**src/rtl/r2_lut_addr_gen_if.sv**
```systemverilog
// Handshake/bus bundle for the r2 LUT address generator.
// The master drives samples in; the slave returns address, aligned r2 and stats.
interface r2_lut_addr_gen_if #(
  parameter int ADDR_WIDTH = 12,
  parameter int CNT_WIDTH  = 16
);
  logic [31:0]           r2_in;
  logic                  r2_valid;
  logic                  cnt_clear;
  logic [ADDR_WIDTH-1:0] lut_address;
  logic                  lut_rden;
  logic [31:0]           r2_out;
  logic                  out_valid;
  logic                  out_underflow;
  logic [CNT_WIDTH-1:0]  reject_count;
  logic [CNT_WIDTH-1:0]  underflow_count;

  modport master (
    output r2_in, r2_valid, cnt_clear,
    input  lut_address, lut_rden, r2_out, out_valid,
    input  out_underflow, reject_count, underflow_count
  );

  modport slave (
    input  r2_in, r2_valid, cnt_clear,
    output lut_address, lut_rden, r2_out, out_valid,
    output out_underflow, reject_count, underflow_count
  );
endinterface

```
**src/rtl/r2_lut_addr_gen.sv**
```systemverilog
// Segment/bin address generator for the LJ force interpolation tables.
// Classifies float32 r2 and delays it to line up with the table read data.
module r2_lut_addr_gen #(
  parameter int          SEGMENT_NUM = 12,
  parameter int          BIN_BITS    = 8,
  parameter int          ADDR_WIDTH  = 12,
  parameter int          EXP_START   = 124,
  parameter logic [31:0] CUTOFF_R2   = 32'h43100000,
  parameter int          LUT_LATENCY = 2,
  parameter int          CNT_WIDTH   = 16
) (
  input logic clock,
  input logic rst,
  r2_lut_addr_gen_if.slave bus
);

  localparam int SEG_W = ADDR_WIDTH - BIN_BITS;
  localparam logic [7:0] EXP_LO = 8'(EXP_START);
  localparam logic [7:0] EXP_HI = 8'(EXP_START + SEGMENT_NUM);

  logic [31:0]           s0_r2_q;
  logic                  s0_v_q;
  logic [7:0]            exp_w;
  logic [SEG_W-1:0]      seg_w;
  logic                  reject_w;
  logic                  under_w;
  logic                  rden_d, rden_q;
  logic [ADDR_WIDTH-1:0] addr_d, addr_q;
  logic [31:0]           s1_r2_d, s1_r2_q;
  logic                  s1_uf_d, s1_uf_q;
  logic [CNT_WIDTH-1:0]  rej_cnt_d, rej_cnt_q;
  logic [CNT_WIDTH-1:0]  uf_cnt_d, uf_cnt_q;
  logic                  dl_v_q  [LUT_LATENCY];
  logic [31:0]           dl_r2_q [LUT_LATENCY];
  logic                  dl_uf_q [LUT_LATENCY];

  // S0: register the raw input sample every cycle
  always_ff @(posedge clock) begin
    if (rst) begin
      s0_r2_q <= '0;
      s0_v_q  <= 1'b0;
    end else begin
      s0_r2_q <= bus.r2_in;
      s0_v_q  <= bus.r2_valid;
    end
  end

  // S1 next state: classify, form address, update saturating counters
  always_comb begin
    exp_w    = s0_r2_q[30:23];
    seg_w    = SEG_W'(exp_w - EXP_LO);
    reject_w = s0_r2_q[31]
             | (exp_w == 8'hFF)
             | (s0_r2_q[30:0] >= CUTOFF_R2[30:0])
             | (exp_w >= EXP_HI);
    under_w  = !reject_w && (exp_w < EXP_LO);
    rden_d   = s0_v_q && !reject_w;
    addr_d   = addr_q;
    s1_r2_d  = s1_r2_q;
    s1_uf_d  = rden_d && under_w;
    if (rden_d) begin
      s1_r2_d = s0_r2_q;
      if (under_w) addr_d = '0;
      else addr_d = {seg_w, s0_r2_q[22 -: BIN_BITS]};
    end
    rej_cnt_d = rej_cnt_q;
    uf_cnt_d  = uf_cnt_q;
    if (bus.cnt_clear) begin
      rej_cnt_d = '0;
      uf_cnt_d  = '0;
    end else begin
      if (s0_v_q && reject_w && rej_cnt_q != '1)
        rej_cnt_d = rej_cnt_q + 1'b1;
      if (s0_v_q && under_w && uf_cnt_q != '1)
        uf_cnt_d = uf_cnt_q + 1'b1;
    end
  end

  // S1: address/enable register and statistics counters
  always_ff @(posedge clock) begin
    if (rst) begin
      rden_q    <= 1'b0;
      addr_q    <= '0;
      s1_r2_q   <= '0;
      s1_uf_q   <= 1'b0;
      rej_cnt_q <= '0;
      uf_cnt_q  <= '0;
    end else begin
      rden_q    <= rden_d;
      addr_q    <= addr_d;
      s1_r2_q   <= s1_r2_d;
      s1_uf_q   <= s1_uf_d;
      rej_cnt_q <= rej_cnt_d;
      uf_cnt_q  <= uf_cnt_d;
    end
  end

  // Delay line matching the table read latency; r2 only moves with a valid
  always_ff @(posedge clock) begin
    if (rst) begin
      for (int i = 0; i < LUT_LATENCY; i++) begin
        dl_v_q[i]  <= 1'b0;
        dl_r2_q[i] <= '0;
        dl_uf_q[i] <= 1'b0;
      end
    end else begin
      dl_v_q[0]  <= rden_q;
      dl_uf_q[0] <= rden_q & s1_uf_q;
      if (rden_q) dl_r2_q[0] <= s1_r2_q;
      for (int i = 1; i < LUT_LATENCY; i++) begin
        dl_v_q[i]  <= dl_v_q[i-1];
        dl_uf_q[i] <= dl_v_q[i-1] & dl_uf_q[i-1];
        if (dl_v_q[i-1]) dl_r2_q[i] <= dl_r2_q[i-1];
      end
    end
  end

  assign bus.lut_address     = addr_q;
  assign bus.lut_rden        = rden_q;
  assign bus.r2_out          = dl_r2_q[LUT_LATENCY-1];
  assign bus.out_valid       = dl_v_q[LUT_LATENCY-1];
  assign bus.out_underflow   = dl_uf_q[LUT_LATENCY-1];
  assign bus.reject_count    = rej_cnt_q;
  assign bus.underflow_count = uf_cnt_q;

endmodule

```
**src/flat_wrapper.sv**
```systemverilog
// flat-port wrapper written by rule: the top's interface ports become plain ports
module r2_lut_addr_gen_flat 
#(
  parameter int          SEGMENT_NUM = 12,
  parameter int          BIN_BITS    = 8,
  parameter int          ADDR_WIDTH  = 12,
  parameter int          EXP_START   = 124,
  parameter logic [31:0] CUTOFF_R2   = 32'h43100000,
  parameter int          LUT_LATENCY = 2,
  parameter int          CNT_WIDTH   = 16
)
  (clock, rst, bus_r2_in, bus_r2_valid, bus_cnt_clear, bus_lut_address, bus_lut_rden, bus_r2_out, bus_out_valid, bus_out_underflow, bus_reject_count, bus_underflow_count);
  r2_lut_addr_gen_if #(.ADDR_WIDTH(ADDR_WIDTH), .CNT_WIDTH(CNT_WIDTH)) bus_i ();
  input logic clock;
  input logic rst;
  input wire logic [$bits(bus_i.r2_in)-1:0] bus_r2_in;
  input wire logic [$bits(bus_i.r2_valid)-1:0] bus_r2_valid;
  input wire logic [$bits(bus_i.cnt_clear)-1:0] bus_cnt_clear;
  output wire logic [$bits(bus_i.lut_address)-1:0] bus_lut_address;
  output wire logic [$bits(bus_i.lut_rden)-1:0] bus_lut_rden;
  output wire logic [$bits(bus_i.r2_out)-1:0] bus_r2_out;
  output wire logic [$bits(bus_i.out_valid)-1:0] bus_out_valid;
  output wire logic [$bits(bus_i.out_underflow)-1:0] bus_out_underflow;
  output wire logic [$bits(bus_i.reject_count)-1:0] bus_reject_count;
  output wire logic [$bits(bus_i.underflow_count)-1:0] bus_underflow_count;
  assign bus_i.r2_in = bus_r2_in;
  assign bus_i.r2_valid = bus_r2_valid;
  assign bus_i.cnt_clear = bus_cnt_clear;
  assign bus_lut_address = bus_i.lut_address;
  assign bus_lut_rden = bus_i.lut_rden;
  assign bus_r2_out = bus_i.r2_out;
  assign bus_out_valid = bus_i.out_valid;
  assign bus_out_underflow = bus_i.out_underflow;
  assign bus_reject_count = bus_i.reject_count;
  assign bus_underflow_count = bus_i.underflow_count;
  r2_lut_addr_gen #(.SEGMENT_NUM(SEGMENT_NUM), .BIN_BITS(BIN_BITS), .ADDR_WIDTH(ADDR_WIDTH), .EXP_START(EXP_START), .CUTOFF_R2(CUTOFF_R2), .LUT_LATENCY(LUT_LATENCY), .CNT_WIDTH(CNT_WIDTH)) u_core (.clock(clock), .rst(rst), .bus(bus_i));
endmodule
```
**config.mk**
```make
export PLATFORM = ihp-sg13g2
export DESIGN_NAME = r2_lut_addr_gen_flat
export DESIGN_NICKNAME = d
export VERILOG_FILES = /design/src/rtl/r2_lut_addr_gen_if.sv /design/src/rtl/r2_lut_addr_gen.sv /design/src/flat_wrapper.sv
export SDC_FILE = /design/constraint.sdc
export NUM_CORES = 1
export LEC_CHECK = 0
export ABC_AREA = 1
export BUFFER_PORTS_ARGS = -buffer_cell sg13g2_buf_4
export CAP_MARGIN = 20
export CORE_MARGIN = 22
export CORE_UTILIZATION = 55
export DETAILED_ROUTE_END_ITERATION = 10
export PLACE_DENSITY = 0.79
export SYNTH_ARGS = -nofsm -noshare
export SYNTH_HDL_FRONTEND = slang
export SYNTH_SLANG_ARGS = --single-unit
```
**constraint.sdc**
```tcl
create_clock -name clock -period 2.3 [get_ports clock]
set_input_delay 0.575 -clock clock [delete_from_list [all_inputs] [get_ports clock]]
set_output_delay 0.575 -clock clock [all_outputs]
set_load 0.02 [all_outputs]
```
After elaboration in Yosys (flattened, before gate mapping). Memory sizes are Yosys's and may differ from the RTL's. Cells that the tools add are included.

$add $sub $neg: 3. Multipliers: 0. Divide/modulo/power cells: 0. $lt $le $gt $ge: 3. Eq/ne operators: 3. Shifts and indexed selects: 0. Mux-type cells: 16. Bitwise logic cells: 11. Reductions and logical operators: 9.

Operators by type and width (count): 2-to-1 mux 32 bit (2); adder 16 x 1 -> 16 bit (second input constant) (2); != test 16 bit (second input constant) (2); greater-or-equal comparator 31 bit (second input constant) (1); 2-to-1 mux 1 bit (13); 2-to-1 mux 12 bit (1); OR 1 bit (9); equality test 8 bit (second input constant) (1); greater-or-equal comparator 8 bit (second input constant) (1); less-than comparator 8 x 7 -> 1 bit (second input constant) (1); logical AND 1 bit (7); subtractor 4 bit (second input constant) (1); AND 1 bit (2); OR reduction 2 bit (1); zero test 1 bit (1).

Bits in registers: 111. Latch bits: 0. Bits in writable memories: 68. Bits in read-only memories: 0. Input port bits: 36. Output and inout port bits: 79. Logic and storage cells: 56. Memories: 3.

Memories: u_core.dl_r2_q (depth 2, bits a word 32, read ports 2, clocked after memory_dff 0, wr ports 2, line r2_lut_addr_gen.sv:34) `logic [31:0] dl_r2_q [LUT_LATENCY];`; u_core.dl_uf_q (depth 2, bits a word 1, read ports 2, clocked after memory_dff 0, wr ports 2, line r2_lut_addr_gen.sv:35) `logic dl_uf_q [LUT_LATENCY];`; u_core.dl_v_q (depth 2, bits a word 1, read ports 2, clocked after memory_dff 0, wr ports 2, line r2_lut_addr_gen.sv:33) `logic dl_v_q [LUT_LATENCY];`.

Depth between registers and ports, before layout. Gate-level depths: netlist of run 1.

Depth after elaboration: 8. Gate-level depth with buffers: 13. Gate-level depth less buffers: 11.

Worst setup path before layout of run 1. No wires, ideal clock.

Kind: reg2reg. From: reg u_core.uf_cnt_q[1] (netlist: u_core.bus.underflow_count[1]). To: reg u_core.uf_cnt_q[10] (netlist: u_core.bus.underflow_count[10]). Library setup time: 127 ps. Arrival time: 1590 ps. Data required time: 2173 ps. Slack: 583 ps. Stages on the path, launching flop included: 12. Buffers on the path: 1. Period minus slack after synthesis: 1717 ps. Path through: dfrbpq_1 nand2_2 nor3_2 nand4_1 nor3_2 nand4_1 nor3_2 nand3_1 buf_4 nand2_2 nand2_1 a21oi_1.

Cells in the longest elaborated chain, start to end: 2. Elaborated cells between the ends (all ways): 3. Those cells by class: 1 x add/sub; 1 x eq/ne; 1 x reduce/logical.

RTL lines: start: declaration (line r2_lut_addr_gen.sv:32) `logic [CNT_WIDTH-1:0] uf_cnt_d, uf_cnt_q;`; start signal: assignment (line r2_lut_addr_gen.sv:94) `uf_cnt_q <= uf_cnt_d;`; branches (longest 2 deep; another with adder 16 x 1 -> 16 bit).

Parallel ways; which one is timed is not known. A chain may end at the register's enable or synchronous reset.

Final worst setup path of run 1.
From: reg u_core.uf_cnt_q[1] (netlist: u_core.bus.underflow_count[1]). To: reg u_core.uf_cnt_q[5] (netlist: u_core.bus.underflow_count[5]).

Same word-level chain as after synthesis.

==> out/summary.txt, run 1 <==
Antenna violations before repair = 0
Main synth FF type = dfrbpq_1
Clock Skews = 11.5 ps
Comb power frac = 3.4%
VDD IR-drop max = 0.00691 V
DR DRC count = 0
Worst EP arrival = 2300 ps
XOR/XNOR share of the synthesized area = 2.07%
DIE WIDTH = 204 µm
Core ar. = 25300 µm²
Setup WS post-layout = 242 ps
I/O pin count = 115
Area leader, netlist = dfrbpq_1
Ant. Diodes = 0
Die ar. = 41500 µm²
Synth Cell Area = 14000 µm²
Tap cells = 0
Internal reg-to-reg setup slack = 240 ps
Period utilization = 89.5%
Sequential power share = 56.8%
Syn_area_per_cell = 17.2 µm²
Hold path start = u_core.dl_uf_q[0][0]$_SDFF_PP0_
Hold-fix buffers at CTS = 0
Total number of vias = 5565
Setup-failing EPs final = 0
Total grt overflow = 0
PostCTS Resize Cnt = 0
Post-synthesis sequential area ratio = 62.6%
Clk slew on worst S/H paths = 30 ps
Inst Count DP = 1095
Crit-path max FO = 8
Post-route ant nets = 0
Leading cell types in the layout, fill and taps excluded = dfrbpq_1 (179), tiehi (179), nand2_1 (155), buf_4 (114), inv_1 (105)
Status = complete, but fails checks
Post-synth top area share = 62.6%
Metal4 wire length = 269 µm
Final wirelength = 23100 µm
Worst Hold Class = reg -> reg
Post-DR wirelength/cell = 19.9 µm
Max Slew Vio Count = 0
Vias in the first global route = 5853
Max stage delay on crit path = 230 ps
CP cell instances = nand2_2, nor3_2, nand4_1, buf_2, nor3_2, nand4_1, nor3_2, nand3_1, buf_1, buf_1, nand3_1, nand2_1, nor2_1
DP Wirelength = 17900 µm
GRT Resource Usage Total = 7.62%
Global-route wire length before repair = 36700 µm
Clock Tree Buf Depth = 3
PwrDens = 414 nW/µm²
TritonCTS clock tree = built
Cell with the most instances on the worst path = nor3_2
Int Power = 6.48 mW
Max stage delay cell, worst path = dfrbpq_1
Actual slew at the worst max-slew pin = 305 ps
Largest net degree at the start of global routing = 17
Clk Latency, worst-skew pair = 370 ps
Main combinational cell family by area after synthesis = simple AND/OR/NAND/NOR gates
Switching pwr = 1.14 mW
Crit path kind = reg -> reg
Die Height = 204 µm
Compound-Gate Fraction of Synth Area = 9.66%
Leak = 556 nW
# rows = 42
Final #Nets = 1185
Critical path buffers and inverters = 3
Synthesized flop and latch total = 179
Sw Share = 15.0%
DR vias/cell = 4.80
Register Area = 8770 µm²
Delay-heaviest family, CP = simple AND/OR/NAND/NOR gates
Final hold vios = 0
DRT Pass-1 Iters = 4
Synth area leaders = dfrbpq_1 (63%), nand2_1 (8.0%), o21ai_1 (6.1%), inv_1 (3.6%), buf_1 (3.5%)
Metal2 wire length = 12800 µm
Crit path launch = u_core.bus.underflow_count[1]$_SDFFE_PP0P_
Total CTS buffers = 49
Starting Density = 55.4%
Max-fanout violation count = 1
Critical path capture point type = flop
Fill count = 1147
Final GP Congestion = 0.552
Root buffer selected by CTS = buf_8
Failing checks = fanout limit
Simple-Gate Fraction of Synth Area = 17.6%
Design area = 18400 µm²
Clock power share = 39.9%
Synth unique cells = 27
Synth warn = 1
Worst slack, placed = 257 ps
Critical Path Source Type = flop
CTS Sinks = 179
Min Tclk post-route = 2060 ps
Metal3 wire len = 10000 µm
Post-synthesis mux area share = 0%
Cells after Synth = 817
Htree depth = 5
Ratio of cells with drive above 1 in the final layout = 16.0%
F_max = 486 MHz
# port buffers = 114
Worst hold slack = 267 ps
Non-Filler Instances = 1160
Req. time, crit path = 2540 ps
Area of the multi-input gates = 4120 µm²
Area grow syn2layout = 31.3%
DR iter-0 viols = 194
Start of the worst register-to-register path = u_core.bus.underflow_count[1]$_SDFFE_PP0P_
Slew headroom = 87.8%
Setup TNS = 0 ps
DP Area = 16800 µm²
RSZ-0062 raised after global routing = false
Max_cap viols = 0
## final cells by class
cell class                 count  share of cell area [%]
sequential                   179                    47.7
multi-input combinational    469                    22.4
timing repair buffer         177                    11.5
clock buffer                  49                    8.17
tie                          179                    7.06
inverter                      94                    2.86
clock inverter                13                   0.385
## power by group through the flow
stage               sequential [mW]  combinational, mW  clock, mW
floorplan                      4.36              0.158          0
global placement               4.36              0.248          0
detailed placement             4.36              0.252          0
CTS                            4.33              0.255       3.09
global route                   4.33              0.293       3.22
finish                         4.33              0.258       3.04
## worst paths after layout
kind	endpoint	cells past startpoint
hold reg to reg	u_core.dl_uf_q[0][1]$_SDFF_PP0_	1
setup reg to reg	u_core.bus.underflow_count[5]$_SDFFE_PP0P_	13
hold / removal	u_core.dl_uf_q[0][1]$_SDFF_PP0_	1
setup / recovery	u_core.bus.underflow_count[5]$_SDFFE_PP0P_	13
## cells in the mapped netlist, types with 4 or more instances
cell	count
nand4_1	4
inv_1	92
nor2_1	27
dfrbpq_1	179
nor3_1	4
nand2_2	4
nand3_1	37
o21ai_1	94
nand2b_1	6
buf_1	68
nand2_1	155
nor2b_1	43
xnor2_1	19
nor2_2	10
a21oi_1	54
nor3_2	6
## worst reg2reg max path: stages, from the launching register on
cell	delay, ps
dfrbpq_1	230
nand2_2	100
nor3_2	140
nand4_1	140
buf_2	110
nor3_2	160
nand4_1	230
nor3_2	170
nand3_1	160
buf_1	150
buf_1	160
nand3_1	60
nand2_1	50
nor2_1	70
## per-layer routing
layer | GRT usage, % | up-vias | share of wire [%]
Metal2 | 19.4 | 2306 | 56
Metal5 | 0 | - | 0
Metal3 | 11.9 | 56 | 43
Metal4 | 0 | 0 | 1.2
Metal1 | - | 3203 | -
## stage by stage
step	util, %	total power [mW]
after floorplan	-	4.52
after global placement	66.4	4.61
after detailed placement	66.4	4.62
after CTS	72.6	7.67
after global routing	72.7	7.84
final	72.7	7.62
## registers in the layout, indices dropped and copies added, names as in the netlist, 2 cells and up
register / flops
u_core.bus.lut_address: 12
u_core.s0_r2_q: 32
u_core.s1_r2_q: 32
u_core.dl_r2_q: 64
u_core.dl_uf_q: 2
u_core.bus.reject_count: 16
u_core.dl_v_q: 2
u_core.bus.underflow_count: 16
## repair_timing
item / in CTS / in global routing
hold endpoints to repair: 0 / 0
setup buffers: 0 / 3
endpoints found under the setup margin: 0 / 1
## cell families (layout without fill, tap and decap cells)
logic type | Yosys count | after routing
compound gates | 149 | 149
other cells | 1 | 179
flops | 179 | 179
simple gates | 300 | 300
buf+inv | 168 | 333
xor+xnor | 20 | 20
No activity file was read; power rests on OpenSTA's default activity.
==> run 2, diff against run 1 <==
--- a/config.mk
+++ b/config.mk
@@ -9,9 +9,10 @@
 export BUFFER_PORTS_ARGS = -buffer_cell sg13g2_buf_4
 export CAP_MARGIN = 20
 export CORE_MARGIN = 22
-export CORE_UTILIZATION = 55
+export CORE_UTILIZATION = 57
 export DETAILED_ROUTE_END_ITERATION = 10
-export PLACE_DENSITY = 0.79
+export PLACE_DENSITY = 0.81
+export SLEW_MARGIN = 0
 export SYNTH_ARGS = -nofsm -noshare
 export SYNTH_HDL_FRONTEND = slang
 export SYNTH_SLANG_ARGS = --single-unit
==> run 2 against run 1 <==
  * Critical endpoint is now u_core.bus.underflow_count[2]$_SDFFE_PP0P_
  * Worst setup slack worse by 33 ps
  * The flow still finishes with violations (fanout limit)
  * Largest power group unchanged
  * Combinational power about the same
  * Sequential share of layout area barely moved
  * Highest routed layer unchanged
==> out/summary.txt, run 2 (same netlist as run 1, synthesis figures left out) <==
Setup-failing EPs final = 0 (unchanged)
CTS Sinks = 179 (unchanged)
Register Area = 8770 µm² (unchanged)
Worst EP arrival = 2330 ps (+30 ps)
Starting Density = 57.8% (+2.4 points)
Antenna violations before repair = 0 (unchanged)
Global routing usage on Metal4 = 0% (unchanged)
Clock Skews = 12.6 ps (+1.12 ps)
Area grow syn2layout = 31.2% (about the same)
Hold-fix buffers at CTS = 0 (unchanged)
RSZ-0062 raised after global routing = false
Area of the multi-input gates = 4120 µm² (unchanged)
Final GP Congestion = 0.549 (-0.56%)
PwrDens = 416 nW/µm² (+0.34%)
Crit-path max FO = 8 (unchanged)
Clk slew on worst S/H paths = 30 ps (about the same)
Slew headroom = 86.1% (-1.7 points)
Die ar. = 40300 µm² (-2.8%)
GR Util Metal3 = 12.4% (+0.42 points)
Max_cap viols = 0 (unchanged)
Largest register FFs = 64 (unchanged)
Worst hold slack = 279 ps (+12.0 ps)
Largest regs = u_core.dl_r2_q (64), u_core.s0_r2_q (32), u_core.s1_r2_q (32)
Total CTS buffers = 49 (unchanged)
Htree depth = 5 (unchanged)
Leak = 496 nW (-11%)
DRT Pass-1 Iters = 6 (+2)
GRT Resource Usage Total = 7.84% (+0.22 points)
Metal2 usage = 19.9% (+0.47 points)
Root buffer selected by CTS = buf_8
Final wirelength = 22900 µm (-0.86%)
Critical Path Source Type = flop
Fill count = 1041 (-9.2%)
DR vias/cell = 4.81 (+0.35%)
Ant. Diodes = 0 (unchanged)
Vias in the first global route = 5754 (-1.7%)
Req. time, crit path = 2540 ps (about the same)
Total grt overflow = 0 (unchanged)
Critical path capture point type = flop
DP Wirelength = 17500 µm (-2.2%)
PostCTS Resize Cnt = 0 (unchanged)
Max-fanout violation count = 1 (unchanged)
VDD IR-drop max = 0.00539 V (-22%)
Crit path kind = reg -> reg
Tap cells = 0 (unchanged)
DR iter-0 viols = 162 (-16%)
Largest net degree at the start of global routing = 17 (unchanged)
Global-route wire length before repair = 36100 µm (-1.5%)
TritonCTS clock tree = built
Die Height = 201 µm (-1.4%)
Final #Nets = 1182 (-0.25%)
Register with the most flip-flops = u_core.dl_r2_q
# rows = 41 (-2.4%)
Worst Hold Class = reg -> reg
Setup TNS = 0 ps (unchanged)
Ratio of cells with drive above 1 in the final layout = 16.2% (+0.21 points)
Leading cell types in the layout, fill and taps excluded = dfrbpq_1 (179), tiehi (179), nand2_1 (155), buf_4 (114), inv_1 (105)
Clock Tree Buf Depth = 3 (unchanged)
Post-CTS Setup Repair Bufs = 0 (unchanged)
DR DRC count = 0 (unchanged)
DIE WIDTH = 201 µm (-1.4%)
Actual slew at the worst max-slew pin = 348 ps (+42.8 ps)
Clk Latency, worst-skew pair = 380 ps (about the same)
Period utilization = 90.9% (+1.4 points)
Total number of vias = 5570 (+0.090%)
# port buffers = 114 (unchanged)
Post-route ant nets = 0 (unchanged)
Max Slew Vio Count = 0 (unchanged)
I/O pin count = 115 (unchanged)
Core ar. = 24300 µm² (-4.1%)
Min Tclk post-route = 2090 ps (+32.6 ps)
Grt peak-use layer = Metal2
Final hold vios = 0 (unchanged)
Status = complete, but fails checks
Failing checks = fanout limit
F_max = 478 MHz (-1.6%)
Post-DR wirelength/cell = 19.8 µm (-0.60%)
-- run 2: cell count changes in the layout (fill, tap and decap cells not counted) --
cell,delta
buf_1,-5
buf_2,+2
-- run 2: metal layers --
| layer | routed length [µm] | share of wire, % |
|---|---|---|
| Metal3 | 10200 | 44 |
| Metal4 | 537 | 2.3 |
| Metal2 | 12200 | 53 |
| Metal5 | 0 | 0 |
-- run 2: power breakdown --
part / internal [mW] / switching [mW]
sequential: 4.30 / 0.0241
clock: 2.08 / 0.978
combinational: 0.102 / 0.156
total: 6.48 / 1.16
-- run 2: path summary, 6_finish.rpt --
check,startpoint,to,slack [ps],depth (start not counted)
min reg2reg,u_core.s1_uf_q$_SDFF_PP0_,u_core.dl_uf_q[0][0]$_SDFF_PP0_,280,1
max reg2reg,u_core.bus.underflow_count[1]$_SDFFE_PP0P_,u_core.bus.underflow_count[2]$_SDFFE_PP0P_,210,12
max,u_core.bus.underflow_count[1]$_SDFFE_PP0P_,u_core.bus.underflow_count[2]$_SDFFE_PP0P_,210,12
min,u_core.s1_uf_q$_SDFF_PP0_,u_core.dl_uf_q[0][0]$_SDFF_PP0_,280,1
-- run 2: per-stage QoR --
stage | worst slack (ps) | utilization (%) | instances | power, mW | cell area (µm²)
after floorplan | 583 | - | 995 | 4.52 | 15300
after global placement | 346 | 69.3 | 1095 | 4.61 | 16800
after detailed placement | 235 | 69.3 | 1095 | 4.62 | 16800
after CTS | 231 | 75.8 | 1157 | 7.67 | 18400
after global routing | 41.0 | 75.8 | 1157 | 7.85 | 18400
final | 209 | 75.8 | 1157 | 7.64 | 18400
-- run 2: cell type report --
class | instances | share of cell area (%)
clock buffers | 49 | 8.18
clock inverters | 13 | 0.385
inverters | 94 | 2.86
multi-input cells | 469 | 22.4
flip-flops and latches | 179 | 47.7
tie cells | 179 | 7.07
repair buffers | 174 | 11.4
-- run 2: worst max-delay path, stage by stage (launching register included) --
cell      delay (ps)
dfrbpq_1         230
nand2_2          100
nor3_2           130
nand4_1          240
nor3_2           200
nand4_1          260
nor3_2           180
nand3_1          140
buf_1            150
buf_1            170
nand3_1           70
nand2_1           50
nor2_1            60
==> run 3, diff against run 2 <==
--- a/config.mk
+++ b/config.mk
@@ -6,12 +6,12 @@
 export NUM_CORES = 1
 export LEC_CHECK = 0
 export ABC_AREA = 1
-export BUFFER_PORTS_ARGS = -buffer_cell sg13g2_buf_4
 export CAP_MARGIN = 20
 export CORE_MARGIN = 22
-export CORE_UTILIZATION = 57
+export CORE_UTILIZATION = 61
 export DETAILED_ROUTE_END_ITERATION = 10
-export PLACE_DENSITY = 0.81
+export DONT_BUFFER_PORTS = 1
+export PLACE_DENSITY = 0.8
 export SLEW_MARGIN = 0
 export SYNTH_ARGS = -nofsm -noshare
 export SYNTH_HDL_FRONTEND = slang
==> run 3 against run 2 <==
  * Utilization is 0.83 points lower
  * Final cell count decreased by 10%
  * Combinational power fell by 26%
  * Sequential share of layout area up 4.8 points
  * The flow still finishes with violations (fanout limit)
  * Power down 0.72%
  * Worst setup slack worse by 49 ps
  * Worst hold slack worse by 13 ps
  * Sequential power hardly changed
  * Final area decreased by 9.1%
  * Wire length decreased by 2.1%
  * Critical path type unchanged
  * Count of clock-buffer cells in the layout unchanged
==> out/summary.txt, run 3 (same netlist as run 1, synthesis figures left out) <==
GRT Resource Usage Total = 7.99% (+0.15 points)
Area grow syn2layout = 19.3%
Post-DR wirelength/cell = 21.6 µm (+8.8%)
Status = complete, but fails checks
Max Slew Vio Count = 0 (unchanged)
Final hold vios = 0 (unchanged)
Critical path capture point type = flop
DR vias/cell = 5.06 (+5.2%)
Ratio of cells with drive above 1 in the final layout = 7.01% (-9.2 points)
Worst reg2reg path depth = 13 (+1)
Antenna violations before repair = 0 (unchanged)
Slew headroom = 89.6% (+3.4 points)
Root buffer selected by CTS = buf_8
Worst hold slack = 267 ps (-12.6 ps)
Leading cell types in the layout, fill and taps excluded = dfrbpq_1 (179), tiehi (179), nand2_1 (155), inv_1 (105), o21ai_1 (94)
Metal4 wire length = 379 µm (-29%)
WHS Path Cells = 1 (unchanged)
DIE WIDTH = 196 µm (-2.6%)
Worst Hold Class = in -> reg
Register with the most flip-flops = u_core.dl_r2_q
PwrDens = 454 nW/µm² (+9.2%)
Post-route ant nets = 0 (unchanged)
Total CTS buffers = 49 (unchanged)
Critical Path Source Type = flop
Clock Tree Buf Depth = 3 (unchanged)
DR DRC count = 0 (unchanged)
Total grt overflow = 0 (unchanged)
DRT Pass-1 Iters = 4 (-2)
CTS Sinks = 179 (unchanged)
Clk Latency, worst-skew pair = 370 ps (about the same)
Hold path start = rst
Min Tclk post-route = 2140 ps (+49.1 ps)
Max_cap viols = 0 (unchanged)
Leak = 457 nW (-7.8%)
Non-Filler Instances = 1041 (-10%)
Crit path kind = reg -> reg
Hold path endpoint = u_core.s0_r2_q[18]$_SDFF_PP0_
Largest regs = u_core.dl_r2_q (64), u_core.s0_r2_q (32), u_core.s1_r2_q (32)
Total number of vias = 5271 (-5.4%)
Tap cells = 0 (unchanged)
Fill count = 906 (-13%)
Clock Skews = 5.90 ps (-6.70 ps)
Htree depth = 5 (unchanged)
Die ar. = 38200 µm² (-5.1%)
Vias in the first global route = 5503 (-4.4%)
Metal3 wire len = 9540 µm (-6.0%)
Setup-failing EPs final = 0 (unchanged)
Largest net degree at the start of global routing = 62 (+45)
F_max = 467 MHz (-2.3%)
TritonCTS clock tree = built
Hold-fix buffers at CTS = 0 (unchanged)
Max-fanout violation count = 1 (unchanged)
DR iter-0 viols = 253 (+56%)
Die Height = 196 µm (-2.6%)
# rows = 39 (-4.9%)
Final GP Congestion = 0.554 (+0.78%)
VDD IR-drop max = 0.0111 V (+110%)
DP Wirelength = 16500 µm (-5.5%)
# port buffers = 0 (-100%)
Final wirelength = 22500 µm (-2.1%)
Largest register FFs = 64 (unchanged)
Period utilization = 93.0% (+2.1 points)
RR Endpoint = u_core.bus.underflow_count[6]$_SDFFE_PP0P_
Crit-path max FO = 8 (unchanged)
Failing checks = fanout limit
Final #Nets = 1066 (-9.8%)
Metal2 wire length = 12500 µm (+2.4%)
Starting Density = 62.9% (+5.1 points)
Internal reg-to-reg setup slack = 160 ps (-50 ps)
Core ar. = 22300 µm² (-8.1%)
Actual slew at the worst max-slew pin = 261 ps (-86.1 ps)
Inst Count DP = 972 (-11%)
Worst EP arrival = 2380 ps (+50 ps)
I/O pin count = 115 (unchanged)
Start of the worst register-to-register path = u_core.bus.underflow_count[0]$_SDFFE_PP0P_
Ant. Diodes = 0 (unchanged)
Req. time, crit path = 2540 ps (about the same)
Global-route wire length before repair = 35500 µm (-1.8%)
Clk slew on worst S/H paths = 30 ps (about the same)
## run 3: timing repair
action,in CTS,in global routing
setup endpoints to repair,0,17
setup buffers,0,7
resized for setup,0,0
hold endpoints to repair,0,0
## run 3: how the worst max path moves through the flow
stage	start	to	slack [ps]
after floorplan	u_core.bus.underflow_count[1]$_SDFFE_PP0P_	u_core.bus.underflow_count[10]$_SDFFE_PP0P_	580
after global placement	u_core.bus.reject_count[2]$_SDFFE_PP0P_	u_core.bus.reject_count[7]$_SDFFE_PP0P_	280
after detailed placement	u_core.bus.underflow_count[0]$_SDFFE_PP0P_	u_core.bus.underflow_count[6]$_SDFFE_PP0P_	110
after CTS	u_core.bus.underflow_count[0]$_SDFFE_PP0P_	u_core.bus.underflow_count[6]$_SDFFE_PP0P_	110
after global routing	u_core.bus.underflow_count[0]$_SDFFE_PP0P_	u_core.bus.underflow_count[6]$_SDFFE_PP0P_	-30
final	u_core.bus.underflow_count[0]$_SDFFE_PP0P_	u_core.bus.underflow_count[6]$_SDFFE_PP0P_	160
## run 3: layout make-up
| cell class | instances | area [µm²] | share of cell area [%] |
|---|---|---|---|
| multi-input cells | 469 | 4120 | 24.6 |
| repair buffers | 58 | 425 | 2.54 |
| inverters | 94 | 526 | 3.15 |
| tie cells | 179 | 1300 | 7.77 |
| clock inverters | 13 | 70.8 | 0.423 |
| flip-flops and latches | 179 | 8770 | 52.5 |
| clock buffers | 49 | 1500 | 9.00 |
## run 3: layer usage
metal   up-vias  GRT usage (%)  share of wire, %
Metal1     2956              -                 -
Metal2     2231           20.9                56
Metal3       84           12.1                42
Metal4        0              0               1.7
Metal5        -              0                 0
## run 3: power by group
group          internal, mW  switching (mW)
clock                  2.08           0.981
sequential             4.30          0.0324
combinational        0.0598           0.132
## run 3: critical path, cell delays in order (launching register included)
cell and delay, ps:
dfrbpq_1 280, nand2_2 120, nor3_2 150, nand4_1 210, nor3_2 200, nand4_1 160, buf_2 130, nor3_2 120
nand3_1 140, buf_1 150, buf_1 170, nand3_1 70, nand2_1 50, nor2_1 60
## run 3: metrics by stage
step / setup slack, ps / power, mW / TNS (ps) / util (%) / cell area, µm²
6_report: 160 / 7.59 / 0 / 75.0 / 16700
5_1_grt: -29.1 / 7.79 / -200 / 75.0 / 16700
4_1_cts: 110 / 7.62 / 0 / 74.7 / 16700
3_5_place_dp: 111 / 4.56 / 0 / 67.7 / 15100
3_3_place_gp: 277 / 4.55 / 0 / 67.7 / 15100
2_1_floorplan: 583 / 4.52 / 0 / - / 15300
